==> src/rtl/msdf_otf_converter.sv <==
// -----------------------------------------------------------------------------
// msdf_otf_converter
//
// Purpose:
//   Converts the most-significant-digit-first radix-2 signed-digit product
//   stream of the MSDF serial-parallel multiplier into an (N+1)-bit
//   two's-complement word. On-the-fly conversion keeps two candidate words:
//     Q  : the value of the digits received so far
//     QM : that value minus one LSB at the current digit position
//   Each incoming digit selects one of them and appends a bit, so no
//   carry-propagate addition is needed. The full result is ready one cycle
//   after the last digit.
//
// Ports:
//   clk           system clock, rising edge
//   rst           synchronous reset, active high (wins over start)
//   start         one-cycle pulse, clears Q/QM/count and arms a conversion
//   zj[1:0]       signed digit (R2_POS_ONE / R2_ZERO / R2_NEG_ONE)
//   zj_valid      zj is valid this cycle (multiplier's ready_Zj)
//   result[N:0]   sum(z_j * 2^-j) * 2^N, held until the next completion
//   result_valid  one-cycle pulse when result has been updated
//   busy          high while digits are being accumulated
//   digit_err     sticky: an unused zj code was accepted
// -----------------------------------------------------------------------------

`ifndef R2_POS_ONE
`define R2_POS_ONE 2'b01
`endif
`ifndef R2_ZERO
`define R2_ZERO 2'b00
`endif
`ifndef R2_NEG_ONE
`define R2_NEG_ONE 2'b11
`endif

module msdf_otf_converter #(
  parameter int N = 8
) (
  input  logic         clk,
  input  logic         rst,
  input  logic         start,
  input  logic [1:0]   zj,
  input  logic         zj_valid,
  output logic [N:0]   result,
  output logic         result_valid,
  output logic         busy,
  output logic         digit_err
);

  localparam int CW = (N > 1) ? $clog2(N) : 1;
  localparam logic [CW-1:0] CNT_ZERO = {CW{1'b0}};
  localparam logic [CW-1:0] CNT_ONE  = CW'(1);
  localparam logic [CW-1:0] CNT_LAST = CW'(N - 1);

  typedef enum logic [1:0] {
    ST_IDLE = 2'b00,
    ST_ACC  = 2'b01,
    ST_DONE = 2'b10
  } state_t;

  state_t          state_r;
  logic [CW-1:0]   count_r;
  // Only the low N bits of Q and QM are stored: the MSB of each would be
  // shifted out by the next digit, and the final digit's full (N+1)-bit
  // word is taken straight from q_next_s into result.
  logic [N-1:0]    q_r;
  logic [N-1:0]    qm_r;
  logic [N:0]      result_r;
  logic            result_valid_r;
  logic            busy_r;
  logic            digit_err_r;

  logic [N:0]      q_next_s;
  logic [N:0]      qm_next_s;
  logic            bad_code_s;
  logic            accept_s;
  logic            last_digit_s;

  // Flags a digit code that is none of the three legal encodings.
  function automatic logic is_unused_code(input logic [1:0] code);
    logic unused;
    case (code)
      `R2_POS_ONE: unused = 1'b0;
      `R2_ZERO:    unused = 1'b0;
      `R2_NEG_ONE: unused = 1'b0;
      default:     unused = 1'b1;
    endcase
    return unused;
  endfunction

  // On-the-fly selection: next Q/QM words for the digit on zj.
  always_comb begin
    q_next_s   = {q_r,  1'b0};
    qm_next_s  = {qm_r, 1'b1};
    bad_code_s = is_unused_code(zj);
    case (zj)
      `R2_POS_ONE: begin
        q_next_s  = {q_r, 1'b1};
        qm_next_s = {q_r, 1'b0};
      end
      `R2_ZERO: begin
        q_next_s  = {q_r,  1'b0};
        qm_next_s = {qm_r, 1'b1};
      end
      `R2_NEG_ONE: begin
        q_next_s  = {qm_r, 1'b1};
        qm_next_s = {qm_r, 1'b0};
      end
      default: begin
        // Unused code is absorbed as a zero digit; digit_err records it.
        q_next_s  = {q_r,  1'b0};
        qm_next_s = {qm_r, 1'b1};
      end
    endcase
  end

  // Digit acceptance: only in ACC, and a coincident start discards the digit.
  always_comb begin
    if ((state_r == ST_ACC) && zj_valid && !start) begin
      accept_s = 1'b1;
    end else begin
      accept_s = 1'b0;
    end
    if (count_r == CNT_LAST) begin
      last_digit_s = 1'b1;
    end else begin
      last_digit_s = 1'b0;
    end
  end

  // Control FSM, Q/QM shift registers and registered outputs.
  always_ff @(posedge clk) begin
    if (rst) begin
      state_r        <= ST_IDLE;
      count_r        <= CNT_ZERO;
      q_r            <= {N{1'b0}};
      qm_r           <= {N{1'b1}};
      result_r       <= {(N+1){1'b0}};
      result_valid_r <= 1'b0;
      busy_r         <= 1'b0;
      digit_err_r    <= 1'b0;
    end else if (start) begin
      // Start from any state; a DONE-cycle pulse has already been presented.
      state_r        <= ST_ACC;
      count_r        <= CNT_ZERO;
      q_r            <= {N{1'b0}};
      qm_r           <= {N{1'b1}};
      result_valid_r <= 1'b0;
      busy_r         <= 1'b1;
      digit_err_r    <= 1'b0;
    end else begin
      result_valid_r <= 1'b0;
      case (state_r)
        ST_IDLE: begin
          state_r <= ST_IDLE;
        end
        ST_ACC: begin
          if (accept_s) begin
            q_r     <= q_next_s[N-1:0];
            qm_r    <= qm_next_s[N-1:0];
            count_r <= count_r + CNT_ONE;
            if (bad_code_s) begin
              digit_err_r <= 1'b1;
            end
            if (last_digit_s) begin
              // Result captured at the accepting edge so it is valid
              // throughout the DONE cycle alongside result_valid.
              state_r        <= ST_DONE;
              count_r        <= CNT_ZERO;
              result_r       <= q_next_s;
              result_valid_r <= 1'b1;
              busy_r         <= 1'b0;
            end
          end
        end
        ST_DONE: begin
          state_r <= ST_IDLE;
          busy_r  <= 1'b0;
        end
        default: begin
          state_r <= ST_IDLE;
          busy_r  <= 1'b0;
        end
      endcase
    end
  end

  assign result       = result_r;
  assign result_valid = result_valid_r;
  assign busy         = busy_r;
  assign digit_err    = digit_err_r;

endmodule

==> config.mk <==
export PLATFORM = asap7
export DESIGN_NAME = msdf_otf_converter
export DESIGN_NICKNAME = d
export VERILOG_FILES = /design/src/rtl/msdf_otf_converter.sv
export SDC_FILE = /design/constraint.sdc
export NUM_CORES = 1
export LEC_CHECK = 0
export BUFFER_PORTS_ARGS = -buffer_cell BUFx2_ASAP7_75t_R
export CAP_MARGIN = 20
export CORE_MARGIN = 1
export CORE_UTILIZATION = 26
export CORNER = WC
export CTS_CLUSTER_SIZE = 8
export DETAILED_ROUTE_END_ITERATION = 8
export HOLD_SLACK_MARGIN = 2.0
export PLACE_DENSITY = 0.45
export SYNTH_ARGS = -nofsm -noshare
export SYNTH_HDL_FRONTEND = slang
export SYNTH_SLANG_ARGS = --single-unit
==> constraint.sdc <==
# times in ps, capacitances in fF
create_clock -name clk -period 700 [get_ports clk]
set_input_delay 105 -clock clk [delete_from_list [all_inputs] [get_ports clk]]
set_output_delay 105 -clock clk [all_outputs]
set_load 2 [all_outputs]
* After elaboration in Yosys (flattened, before gate mapping) *
Cells that the tools add are included.

word-level totals
  register bits = 33
  word-level logic and storage cells = 50
  output and inout port bits = 12
  bits of input ports = 6

operators by class
  muxes and demuxes = 14
  $add $sub $neg = 1
  equal/unequal tests = 7
  reductions and logical operators = 15
  bitwise logic cells = 4

operators by type and width
  operator             number
  $pmux 9 s2           1
  $pmux 8 s2           1
  $mux 1               10
  $ne 3x3->1 const B   2
  $reduce_and 2->1     3
  $reduce_and 3->1     2
  $reduce_or 3->1      2
  $eq 2x1->1 const B   2
  $logic_not 2->1      2
  $not 1->1            4
  $reduce_and 4->1     1
  $reduce_or 4->1      1
  $add 3x1->3 const B  1
  $eq 3x3->1 const B   1
  $mux 3               1
  $eq 2x2->1 const B   1
  $logic_and 1x1->1    2
  $ne 2x2->1 const B   1
  $pmux 1 s2           1
  $reduce_or 2->1      1
  $logic_not 1->1      1

* Logic depth before layout (Yosys ltp) *
Gate-level depths: netlist of run 1.

  depth in word-level cells = 7
  mapped depth = 6
  mapped depth without buffers = 4

* Least setup slack after synthesis of run 1 *
Ideal clock, no wire load.

  path kind = input port to flip-flop
  start = input zj_valid
  end = register result_r[6] (netlist: result[6])
  setup slack = 341.6 ps
  library setup time = 7.9 ps
  buffers on the path = 2
  data arrival time = 350.5 ps
  data required time = 692.1 ps
  cell stages on the path = 6
  cells stage by stage = INVx2 OR4x1 BUFx6f OR3x1 OA211x2 BUFx6f

between the ends
  longest elaborated chain between the ends = 4

RTL lines
  what                               line  source
  start, declared                    43    input logic zj_valid,
  $logic_and 1x1->1 (2 in a row)     119   if ((state_r == ST_ACC) && zj_valid && !start) begin
  $mux 1                             119
  $reduce_and 4->1 (no source line)  --
  end signal, assigned               138   result_r <= {(N+1){1'b0}};
  end signal, assigned               170   result_r <= q_next_s;
  end, declared                      68    logic [N:0] result_r;

No other way between the ends.
A chain may end at the register's enable or synchronous reset.

* Worst setup path after layout of run 1 *
  start = register count_r[0]
  end = register result_r[8] (netlist: result[8])

between the ends
  longest elaborated chain between the ends = 3

RTL lines
  what                               line  source
  start, declared                    62    logic [CW-1:0] count_r;
  start signal, assigned             161   count_r <= count_r + CNT_ONE;
  $eq 3x3->1                         124   if (count_r == CNT_LAST) begin
  $mux 1                             124
  $reduce_and 4->1 (no source line)  --

No other way between the ends.

==> results of run 1 <==
[how the worst max path moves through the flow]
stage | from | end | slack [ps]
2_1_floorplan | zj_valid | result[6]$_SDFFE_PP0P_ | 342
3_3_place_gp | zj_valid | result[8]$_SDFFE_PP0P_ | 265
3_5_place_dp | zj_valid | result[6]$_SDFFE_PP0P_ | 261
4_1_cts | count_r[0]$_SDFFE_PP0P_ | result[6]$_SDFFE_PP0P_ | 298
5_1_grt | count_r[0]$_SDFFE_PP0P_ | result[6]$_SDFFE_PP0P_ | 281
6_report | count_r[0]$_SDFFE_PP0P_ | result[8]$_SDFFE_PP0P_ | 298
[layout make-up]
class | count | area (um2) | share of cell area [%]
Clock buffer | 8 | 0.583 | 2.28
Inverter | 23 | 1.02 | 3.99
Multi-Input combinational cell | 105 | 11.1 | 43.3
Sequential cell | 33 | 9.62 | 37.6
Tap cell | 70 | 2.04 | 7.97
Timing Repair Buffer | 17 | 1.24 | 4.84
[registers in the layout, indices dropped and copies added, names as in the netlist]
register and count:
count_r 3, digit_err 1, qm_r 8, busy 1, state_r 2, result 9, q_r 8, result_valid 1
[report_power, final]
part	switching (mW)	internal, mW
logic	0.00454	0.00268
clock network	0.0138	0.00892
registers	0.000498	0.0443
[worst max-delay path, delay by kind of cell, from the launching register on]
family           cells  cell delay (ps)
AND/OR/NAND/NOR      2              205
flip-flops           1              110
AO/OA/AOI/OAI        1               64
[kinds of logic after synthesis]
kind of cell | synth area share (%)
flops | 40.2
buf+inv | 13.4
xor+xnor | 0.670
simple gates | 21.1
compound gates | 24.6
[stage by stage]
step                      total power, mW  hold WS (ps)  setup slack, ps  instances  utilization (%)
after global routing               0.0780          55.7              281        256             28.3
after global placement             0.0543          79.2              265        248             27.7
after CTS                          0.0760          58.4              298        256             28.3
final                              0.0750          60.7              298        256             28.3
after detailed placement           0.0543          79.6              261        248             27.7
after floorplan                    0.0535          76.3              342        185                -
[layout by cell type, fill, tap and decap left out, types with 9 or more instances in the layout]
master and count:
NOR2x1_ASAP7_75t_R 9, AOI211x1_ASAP7_75t_R 12, DFFHQNx1_ASAP7_75t_R 33, AND3x1_ASAP7_75t_R 15
NAND2x1_ASAP7_75t_R 11, INVx1_ASAP7_75t_R 22, OR3x1_ASAP7_75t_R 14, OA211x2_ASAP7_75t_R 14
BUFx2_ASAP7_75t_R 25
[metal layers]
| metal | up-vias | GRT usage (%) |
|---|---|---|
| M1 | 615 | - |
| M6 | 0 | 0 |
| M4 | 15 | 1.57 |
| M5 | 0 | 1.59 |
| M2 | 788 | 9.48 |
| M7 | - | 0 |
| M3 | 44 | 7.63 |
==> out/metrics.cfg, run 1 <==
[floorplanning]
io_pins = 18
fp-row-count = 35
die_w_um = 11.6
floorplan.initialDensity_pct = 26.5
core_um2 = 90.3
die-area_um2 = 134
die_h_um = 11.6

[job]
drv.max_cap_violation_count = 0

[logic_synthesis]
synth-warning-count = 1
synthMostInstantiatedCell = DFFHQNx1_ASAP7_75t_R
synth_ff_type = DFFHQNx1_ASAP7_75t_R
syn_avg_cell_area_um2 = 0.129
synthesis.instances = 185
synth_sequential_area_ratio_pct = 40.2
ys_seq_elements = 33
synth_top_area_share_pct = 40.2
synth_async_sr_flop_share_pct = 0
netlist_area_um2 = 23.9
postSynthNetCount = 191
post_synth_main_area_contributors = DFFHQNx1_ASAP7_75t_R, AOI211x1_ASAP7_75t_R, OA211x2_ASAP7_75t_R, AND3x1_ASAP7_75t_R, OR3x1_ASAP7_75t_R
synth_cell_type_count = 23
yosysTopAreaCell = DFFHQNx1_ASAP7_75t_R
post_synth_most_frequent_cells = DFFHQNx1_ASAP7_75t_R, INVx1_ASAP7_75t_R, BUFx2_ASAP7_75t_R

[pwr]
leakagePower_nw = 294
power.density_nw_per_um2 = 2930
vdd.ir_drop.worst_mv = 0.697

[sta]
timing.clock.skew_ps = 6.38
final.min_clock_period_ps = 402
setup_repair_after_global_routing_missed_its_margin = false
max_slew_margin_pct = 48.0
setup_total_negative_slack_ps = 0
fmax_ghz = 2.49
post-route-period-util_pct = 57.5
timing.final.max_slew_violations = 0
hold_violations = 0
timing.final.setup_violations = 0
timing_worst_slew_pin_value_ps = 166

[clocking]
post_cts_sizing_count = 0
clockRootBuffer = BUFx2_ASAP7_75t_R
cts_inserted_buffers = 5
tritoncts = built
insertion_delay_ps = 75
holdBufCountCts = 0
clk_pin_slew_ps = 44
cts_buffer_depth = 2
cts_setup_buffers = 0
clkSinkCount = 33
clock_tree.htree_level_count = 2

[global_routing]
global_route_wire_length_before_repair_um = 699
first_global_vias = 1420
groute.usage.overall_pct = 4.13
globalRoute.totalOverflow = 0
pin_count_of_the_biggest_net_entering_global_routing = 21

[detailed_routing]
m3RoutedLength_um = 195
detail_route.vias_per_cell = 5.71
wl_per_cell_um = 1.66
drt-total-wl_um = 425
route.top_layer_used = M5
final_antenna_net_count = 0
drtPass1Iterations = 2
drt_iter0_drc = 40
m4_wirelength_um = 21
vias = 1462
drc_errors = 0
m2_length_um = 194

[setup_path]
r2r_start = count_r[0]$_SDFFE_PP0P_
critical_path.reg2reg.endpoint = result[8]$_SDFFE_PP0P_
critPathCaptureType = register
critical-path-max-stage-delay_ps = 114
r2r.worst_path.cells = 3
setup.worst_path.class = register to register
r2r_setup_slack_ps = 298
worst_setup_path_start_kind = register
worst_ep_arrival_time_ps = 456
crit_chain = OR4x1, NOR2x1, OA211x2
timing.critical_path.fanout_max = 13
crit_path_top_delay_cell = OR4x1_ASAP7_75t_R
worst_path_required_ps = 753

[min_path]
hold_path.class = primary input to register
hold_end = result[3]$_SDFFE_PP0P_
hold_start = rst
min_path_cells = 2

[finish]
layout.nets = 191
area_growth_pct = 7.01
layout-drive-gt1-share_pct = 29.6
n_fill_cell = 435
antenna_cells_inserted = 0
finalInstanceArea_um2 = 25.6

[place]
port_buffers = 17
post-dp-hpwl_um = 301
place.gp.congestion = 0.519
detailed_place.area_um2 = 25.0

[outcome]
run_status = completed

No activity file was read; power rests on OpenSTA's default activity.
==> run 2: changes to the inputs <==
Settings changed: ABC_AREA set to 1, PLACE_DENSITY 0.45 to 0.44.
Clock period 700 ps to 385 ps, I/O delays scaled along.
==> out/metrics.cfg, run 2 <==
[logic_synthesis]
synth_comb_area_leader = compound AO/OA/AOI/OAI gates  ; unchanged
syn_avg_cell_area_um2 = 0.125  ; was 0.129 um2
synthMostInstantiatedCell = NAND2x1_ASAP7_75t_R  ; was DFFHQNx1_ASAP7_75t_R
ys_seq_elements = 33  ; unchanged
synth_adder_area_share_pct = 0  ; unchanged
yosysTopAreaCell = DFFHQNx1_ASAP7_75t_R  ; unchanged
synth_xor_xnor_area_share_pct = 0.569  ; was 0.670%
synthesis.instances = 225  ; was 185
synth-compound-area-share_pct = 28.3  ; was 24.6%
synth_ff_type = DFFHQNx1_ASAP7_75t_R  ; unchanged
yosys.area_share.simple_pct = 25.0  ; was 21.1%
post_synth_most_frequent_cells = NAND2x1_ASAP7_75t_R, OAI21x1_ASAP7_75t_R, INVx1_ASAP7_75t_R  ; was DFFHQNx1_ASAP7_75t_R, INVx1_ASAP7_75t_R, BUFx2_ASAP7_75t_R
postSynthNetCount = 231  ; was 191
synth_cell_type_count = 18  ; was 23
synth_top_area_share_pct = 34.1  ; was 40.2%
netlist_area_um2 = 28.2  ; was 23.9 um2
synth_async_sr_flop_share_pct = 0  ; unchanged
synth_sequential_area_ratio_pct = 34.1  ; was 40.2%
post_synth_main_area_contributors = DFFHQNx1_ASAP7_75t_R, OAI21x1_ASAP7_75t_R, AOI21x1_ASAP7_75t_R, NAND2x1_ASAP7_75t_R, INVx1_ASAP7_75t_R  ; was DFFHQNx1_ASAP7_75t_R, AOI211x1_ASAP7_75t_R, OA211x2_ASAP7_75t_R, AND3x1_ASAP7_75t_R, OR3x1_ASAP7_75t_R
synth-warning-count = 1  ; unchanged

[clocking]
holdBufCountCts = 0  ; unchanged
clk_pin_slew_ps = 56  ; was 44 ps
clock_tree.htree_level_count = 2  ; unchanged
cts_inserted_buffers = 5  ; unchanged
tritoncts = built  ; unchanged
post_cts_sizing_count = 0  ; unchanged
insertion_delay_ps = 81  ; was 75 ps
clockRootBuffer = BUFx2_ASAP7_75t_R  ; unchanged
clkSinkCount = 33  ; unchanged
cts_buffer_depth = 2  ; unchanged
cts_setup_buffers = 0  ; unchanged

[detailed_routing]
vias = 1692  ; was 1462
drtPass1Iterations = 4  ; was 2
drt_iter0_drc = 23  ; was 40
final_antenna_net_count = 0  ; unchanged
drc_errors = 0  ; unchanged
wl_per_cell_um = 1.44  ; was 1.66 um
drt-total-wl_um = 468  ; was 425 um
detail_route.vias_per_cell = 5.21  ; was 5.71

[outcome]
run_status = completed  ; unchanged

[finish]
n_fill_cell = 522  ; was 435
commonest_non_fill_non_tap_cells_in_the_layout = NAND2x1_ASAP7_75t_R, OAI21x1_ASAP7_75t_R, INVx1_ASAP7_75t_R  ; was DFFHQNx1_ASAP7_75t_R, BUFx2_ASAP7_75t_R, INVx1_ASAP7_75t_R
mostFrequentLayoutCell = NAND2x1_ASAP7_75t_R  ; was DFFHQNx1_ASAP7_75t_R
layout-drive-gt1-share_pct = 24.5  ; was 29.6%
largest_reg_flops = 9  ; unchanged
finalInstanceArea_um2 = 31.7  ; was 25.6 um2
antenna_cells_inserted = 0  ; unchanged
area_growth_pct = 12.4  ; was 7.01%
layout.nets = 254  ; was 191

[floorplanning]
die_h_um = 12.4  ; was 11.6 um
die_w_um = 12.4  ; was 11.6 um
fp-row-count = 38  ; was 35
floorplan.initialDensity_pct = 26.5  ; about the same
core_um2 = 106  ; was 90.3 um2
die-area_um2 = 154  ; was 134 um2
io_pins = 18  ; unchanged

[sta]
max_slew_margin_pct = 46.1  ; was 48.0%
setup_total_negative_slack_ps = 0  ; unchanged
setup_repair_after_global_routing_missed_its_margin = false  ; unchanged
timing.clock.skew_ps = 9.44  ; was 6.38 ps
post-route-period-util_pct = 84.8  ; was 57.5%
hold_violations = 0  ; unchanged
timing_worst_slew_pin_value_ps = 173  ; was 166 ps
fmax_ghz = 3.06  ; was 2.49 GHz
final.min_clock_period_ps = 327  ; was 402 ps
timing.final.setup_violations = 0  ; unchanged
timing.final.max_slew_violations = 0  ; unchanged

[place]
place.gp.congestion = 0.509  ; was 0.519
port_buffers = 17  ; unchanged
detailed_place.area_um2 = 31.0  ; was 25.0 um2
post-dp-hpwl_um = 366  ; was 301 um

[setup_path]
critPathCaptureType = register  ; unchanged
critical-path-max-stage-delay_ps = 94  ; was 114 ps
worst_ep_arrival_time_ps = 391  ; was 456 ps
timing.critical_path.fanout_max = 21  ; was 13
worst_path_required_ps = 450  ; was 753 ps
crit_chain = INVx1, NAND3x2, BUFx6f, INVx1, AO21x1, NAND2x1  ; was OR4x1, NOR2x1, OA211x2
setup.worst_path.class = register to register  ; unchanged
worst_setup_path_start_kind = register  ; unchanged
timing.critical_path.mode_cell = INVx1_ASAP7_75t_R
crit_path_top_delay_cell = DFFHQNx1_ASAP7_75t_R  ; was OR4x1_ASAP7_75t_R

[pwr]
power.density_nw_per_um2 = 4780  ; was 2930 nW/um2
vdd.ir_drop.worst_mv = 1.15  ; was 0.697 mV
leakagePower_nw = 357  ; was 294 nW

[global_routing]
global_route_wire_length_before_repair_um = 801  ; was 699 um
globalRoute.totalOverflow = 0  ; unchanged
first_global_vias = 1657  ; was 1420
groute.usage.overall_pct = 4.13  ; about the same
pin_count_of_the_biggest_net_entering_global_routing = 22  ; was 21

[min_path]
hold_path.class = primary input to register  ; unchanged

[job]
drv.max_cap_violation_count = 0  ; unchanged

==> run 2: cell types whose count changed after synthesis, moves of 14 or more <==
cell                 previous run  this run
OAI21x1_ASAP7_75t_R             3        35
AOI21x1_ASAP7_75t_R             4        32
NAND2x1_ASAP7_75t_R            11        39
AND3x1_ASAP7_75t_R             15         0
OA211x2_ASAP7_75t_R            14         0
OR3x1_ASAP7_75t_R              14         0
==> run 2: kinds of logic (layout without fill, tap and decap cells) <==
| group | after synthesis | after routing |
|---|---|---|
| simple gates | 71 | 71 |
| buf+inv | 51 | 75 |
| flops | 33 | 33 |
| xor+xnor | 1 | 1 |
| compound gates | 69 | 69 |
==> run 2: worst max-delay path, delay by kind of cell, from the launching register on <==
family / cells / cell delay (ps)
AOI/OAI and AO/OA: 1 / 40
buffers and inverters: 3 / 117
DFF: 1 / 94
and+or+nand+nor: 2 / 57
==> run 2: worst paths after layout <==
path              depth (start not counted)               startpoint                endpoint  slack, ps
hold / removal                            3                    start       busy$_SDFFE_PP0P_         10
setup reg to reg                          6  state_r[0]$_SDFFE_PP0P_    qm_r[7]$_SDFFE_PP1P_         58
setup / recovery                          6  state_r[0]$_SDFFE_PP0P_    qm_r[7]$_SDFFE_PP1P_         58
hold reg to reg                           1   digit_err$_SDFFE_PP0P_  digit_err$_SDFFE_PP0P_         79
==> run 2: area by class of cell <==
class	count	area [um2]	area share, %
timing repair buffer	28	2.14	6.76
sequential	33	9.62	30.4
clock buffer	6	0.569	1.79
multi-input combinational	141	15.2	48.0
inverter	39	1.78	5.61
tap	76	2.22	6.99
clock inverter	2	0.146	0.460
==> run 2: stage by stage <==
stage | hold slack (ps) | power, mW | setup WS [ps] | utilization (%) | instances
3_3_place_gp | 81.6 | 0.106 | 64.6 | 29.1 | 317
4_1_cts | 7.60 | 0.153 | 56.7 | 29.8 | 325
5_1_grt | 4.90 | 0.158 | 42.9 | 29.8 | 325
3_5_place_dp | 80.5 | 0.105 | 61.8 | 29.1 | 317
6_report | 9.52 | 0.152 | 58.5 | 29.8 | 325
2_1_floorplan | 68.6 | 0.103 | 95.1 | - | 225
==> run 2: power by group <==
group          switching, mW  internal [mW]
logic                 0.0140        0.00662
registers           0.000486         0.0802
clock network         0.0292         0.0207
total                 0.0437          0.108
==> run 2: layer usage <==
| layer | routed length, um | GRT usage (%) | vias up |
|---|---|---|---|
| M5 | 11 | 1.20 | 0 |
| M6 | 0 | 0 | 0 |
| M7 | 0 | 0 | - |
| M4 | 22 | 1.45 | 16 |
| M1 | - | - | 738 |
| M3 | 201 | 7.10 | 46 |
| M2 | 232 | 10.6 | 892 |
==> run 3: changes to the inputs <==
Settings changed: ABC_AREA 1 to 0, PLACE_DENSITY 0.44 to 0.45.
Clock period 385 ps to 310 ps, I/O delays scaled along.
==> out/metrics.cfg, run 3 (synthesis gave the netlist of run 1 again) <==
[outcome]
run_status = finished with violations  ; was completed
failed_checks = negative setup slack

[floorplanning]
die_h_um = 11.6  ; was 12.4 um
die-area_um2 = 134  ; was 154 um2
floorplan.initialDensity_pct = 26.5  ; about the same
die_w_um = 11.6  ; was 12.4 um
fp-row-count = 35  ; was 38
core_um2 = 90.3  ; was 106 um2
io_pins = 18  ; unchanged

[setup_path]
r2r.worst_path.cells = 4  ; was 6
timing.critical_path.fanout_max = 8  ; was 21
critPathCaptureType = register  ; unchanged
worst_setup_path_start_kind = register  ; unchanged
setup.worst_path.class = register to register  ; unchanged
worst_path_required_ps = 364  ; was 450 ps
worst_ep_arrival_time_ps = 372  ; was 391 ps

[finish]
mostFrequentLayoutCell = BUFx2_ASAP7_75t_R  ; was NAND2x1_ASAP7_75t_R
area_growth_pct = 19.7  ; was 12.4%
layout.nets = 220  ; was 254
commonest_non_fill_non_tap_cells_in_the_layout = BUFx2_ASAP7_75t_R, DFFHQNx1_ASAP7_75t_R, INVx1_ASAP7_75t_R  ; was NAND2x1_ASAP7_75t_R, OAI21x1_ASAP7_75t_R, INVx1_ASAP7_75t_R
finalInstanceArea_um2 = 28.6  ; was 31.7 um2
antenna_cells_inserted = 0  ; unchanged
final_cell_count_no_fill = 285  ; was 325
finalCoreUtilization_pct = 31.7  ; was 29.8%
n_fill_cell = 421  ; was 522
largest_reg_flops = 9  ; unchanged
layout-drive-gt1-share_pct = 40.0  ; was 24.5%

[sta]
timing.clock.skew_ps = 9.23  ; was 9.44 ps
setup_repair_after_global_routing_missed_its_margin = true  ; was false
timing.final.setup_violations = 14  ; was 0
timing.final.max_slew_violations = 0  ; unchanged
setup_total_negative_slack_ps = -57.3  ; was 0 ps
timing_worst_slew_pin_value_ps = 116  ; was 173 ps
final.min_clock_period_ps = 318  ; was 327 ps
final_layout_worst_hold_slack_ps = 10.6  ; was 9.52 ps
final.setup.worst_slack_ps = -8.13  ; was 58.5 ps
post-route-period-util_pct = 103  ; was 84.8%
max_slew_margin_pct = 63.6  ; was 46.1%
fmax_ghz = 3.14  ; was 3.06 GHz
hold_violations = 0  ; unchanged

[detailed_routing]
final_antenna_net_count = 0  ; unchanged
wl_per_cell_um = 1.57  ; was 1.44 um
vias = 1615  ; was 1692
m3RoutedLength_um = 200  ; was 201 um
detail_route.vias_per_cell = 5.67  ; was 5.21
drt_iter0_drc = 22  ; was 23
m2_length_um = 211  ; was 232 um
drt-total-wl_um = 448  ; was 468 um
drc_errors = 0  ; unchanged
m4_wirelength_um = 27  ; was 22 um
drtPass1Iterations = 2  ; was 4

[global_routing]
global_route_wire_length_before_repair_um = 725  ; was 801 um
globalRoute.totalOverflow = 0  ; unchanged
pin_count_of_the_biggest_net_entering_global_routing = 13  ; was 22
first_global_vias = 1496  ; was 1657
groute.usage.overall_pct = 4.24  ; was 4.13%

[place]
port_buffers = 17  ; unchanged
post-dp-hpwl_um = 320  ; was 366 um
dp_cells = 270  ; was 317
place.gp.congestion = 0.520  ; was 0.509
pre_cts_slack_ps = -5.67  ; was 61.8 ps
detailed_place.area_um2 = 27.0  ; was 31.0 um2

[pwr]
switching_share_pct = 26.2  ; was 28.8%
power.total_mw = 0.178  ; was 0.152 mW
p_int_mw = 0.131  ; was 0.108 mW
combinationalPowerShare_pct = 12.3  ; was 13.8%
seq_power_share_pct = 56.8  ; was 53.3%
vdd.ir_drop.worst_mv = 1.77  ; was 1.15 mV
leakagePower_nw = 369  ; was 357 nW
power.density_nw_per_um2 = 6220  ; was 4780 nW/um2
power.share.clock_pct = 30.9  ; was 32.9%
switching_power_mw = 0.0467  ; was 0.0437 mW

[min_path]
min_path_cells = 2  ; was 3
hold_path.class = primary input to register  ; unchanged

[clocking]
insertion_delay_ps = 78  ; was 81 ps
tritoncts = built  ; unchanged
cts_inserted_buffers = 5  ; unchanged
cts_buffer_depth = 2  ; unchanged
clk_pin_slew_ps = 50  ; was 56 ps
clockRootBuffer = BUFx2_ASAP7_75t_R  ; unchanged
clkSinkCount = 33  ; unchanged
clock_tree.htree_level_count = 2  ; unchanged

[job]
drv.max_cap_violation_count = 0  ; unchanged

-- run 3: changes by cell type in the layout (fill, tap and decap cells not counted), sizes merged, moves of 12 or more --
| cell | previous run | this run |
|---|---|---|
| INV | 41 | 24 |
| BUF | 34 | 53 |
| NOR2 | 21 | 9 |
| AOI21 | 32 | 4 |
| OAI21 | 35 | 3 |
| AND3 | 0 | 15 |
| OA211 | 0 | 14 |
| OR3 | 0 | 14 |
| AOI211 | 0 | 12 |
| NAND2 | 40 | 11 |
-- run 3: cell type report --
type	count	area [um2]	area share, %
clock inverters	1	0.0729	0.255
repair buffers	46	4.11	14.4
flip-flops and latches	33	9.62	33.6
multi-input cells	105	11.2	39.2
clock buffers	7	0.554	1.93
well taps	70	2.04	7.13
inverters	23	1.02	3.56
-- run 3: worst max-delay path, stage by stage (launching register included) --
cell and delay [ps]:
DFFHQNx1_ASAP7_75t_R 101, OR4x2_ASAP7_75t_R 96, BUFx2_ASAP7_75t_R 42, OAI21x1_ASAP7_75t_R 16, OA211x2_ASAP7_75t_R 40
-- run 3: final timing paths --
kind	start	endpoint	slack (ps)
max reg2reg	state_r[0]$_SDFFE_PP0P_	count_r[1]$_SDFFE_PP0P_	-8
min	start	busy$_SDFFE_PP0P_	11
max	state_r[0]$_SDFFE_PP0P_	count_r[1]$_SDFFE_PP0P_	-8
min reg2reg	digit_err$_SDFFE_PP0P_	digit_err$_SDFFE_PP0P_	79
-- run 3: timing repair --
| item | in CTS | in global routing |
|---|---|---|
| pin swaps | 6 | 9 |
| cloned | 1 | 2 |
| setup buffers | 2 | 1 |
| hold endpoints to repair | 5 | 0 |
| gates resized for setup | 4 | 8 |
| setup endpoints to repair | 13 | 20 |
| hold buffers | 1 | 0 |
-- run 3: routing by layer --
layer / part of all wire [%] / vias up / track usage [%]
M7: 0 / - / 0
M6: 0 / 0 / 0
M5: 1.8 / 0 / 1.22
M4: 6.0 / 12 / 1.63
M3: 45 / 60 / 7.57
M2: 47 / 870 / 10.4
M1: - / 673 / -
-- run 3: power groups by stage --
stage	registers (mW)	clock network [mW]	logic (mW)
2_1_floorplan	0.105	0	0.0154
3_3_place_gp	0.105	0	0.0203
3_5_place_dp	0.105	0	0.0201
4_1_cts	0.101	0.0561	0.0212
5_1_grt	0.101	0.0592	0.0232
6_report	0.101	0.0550	0.0219
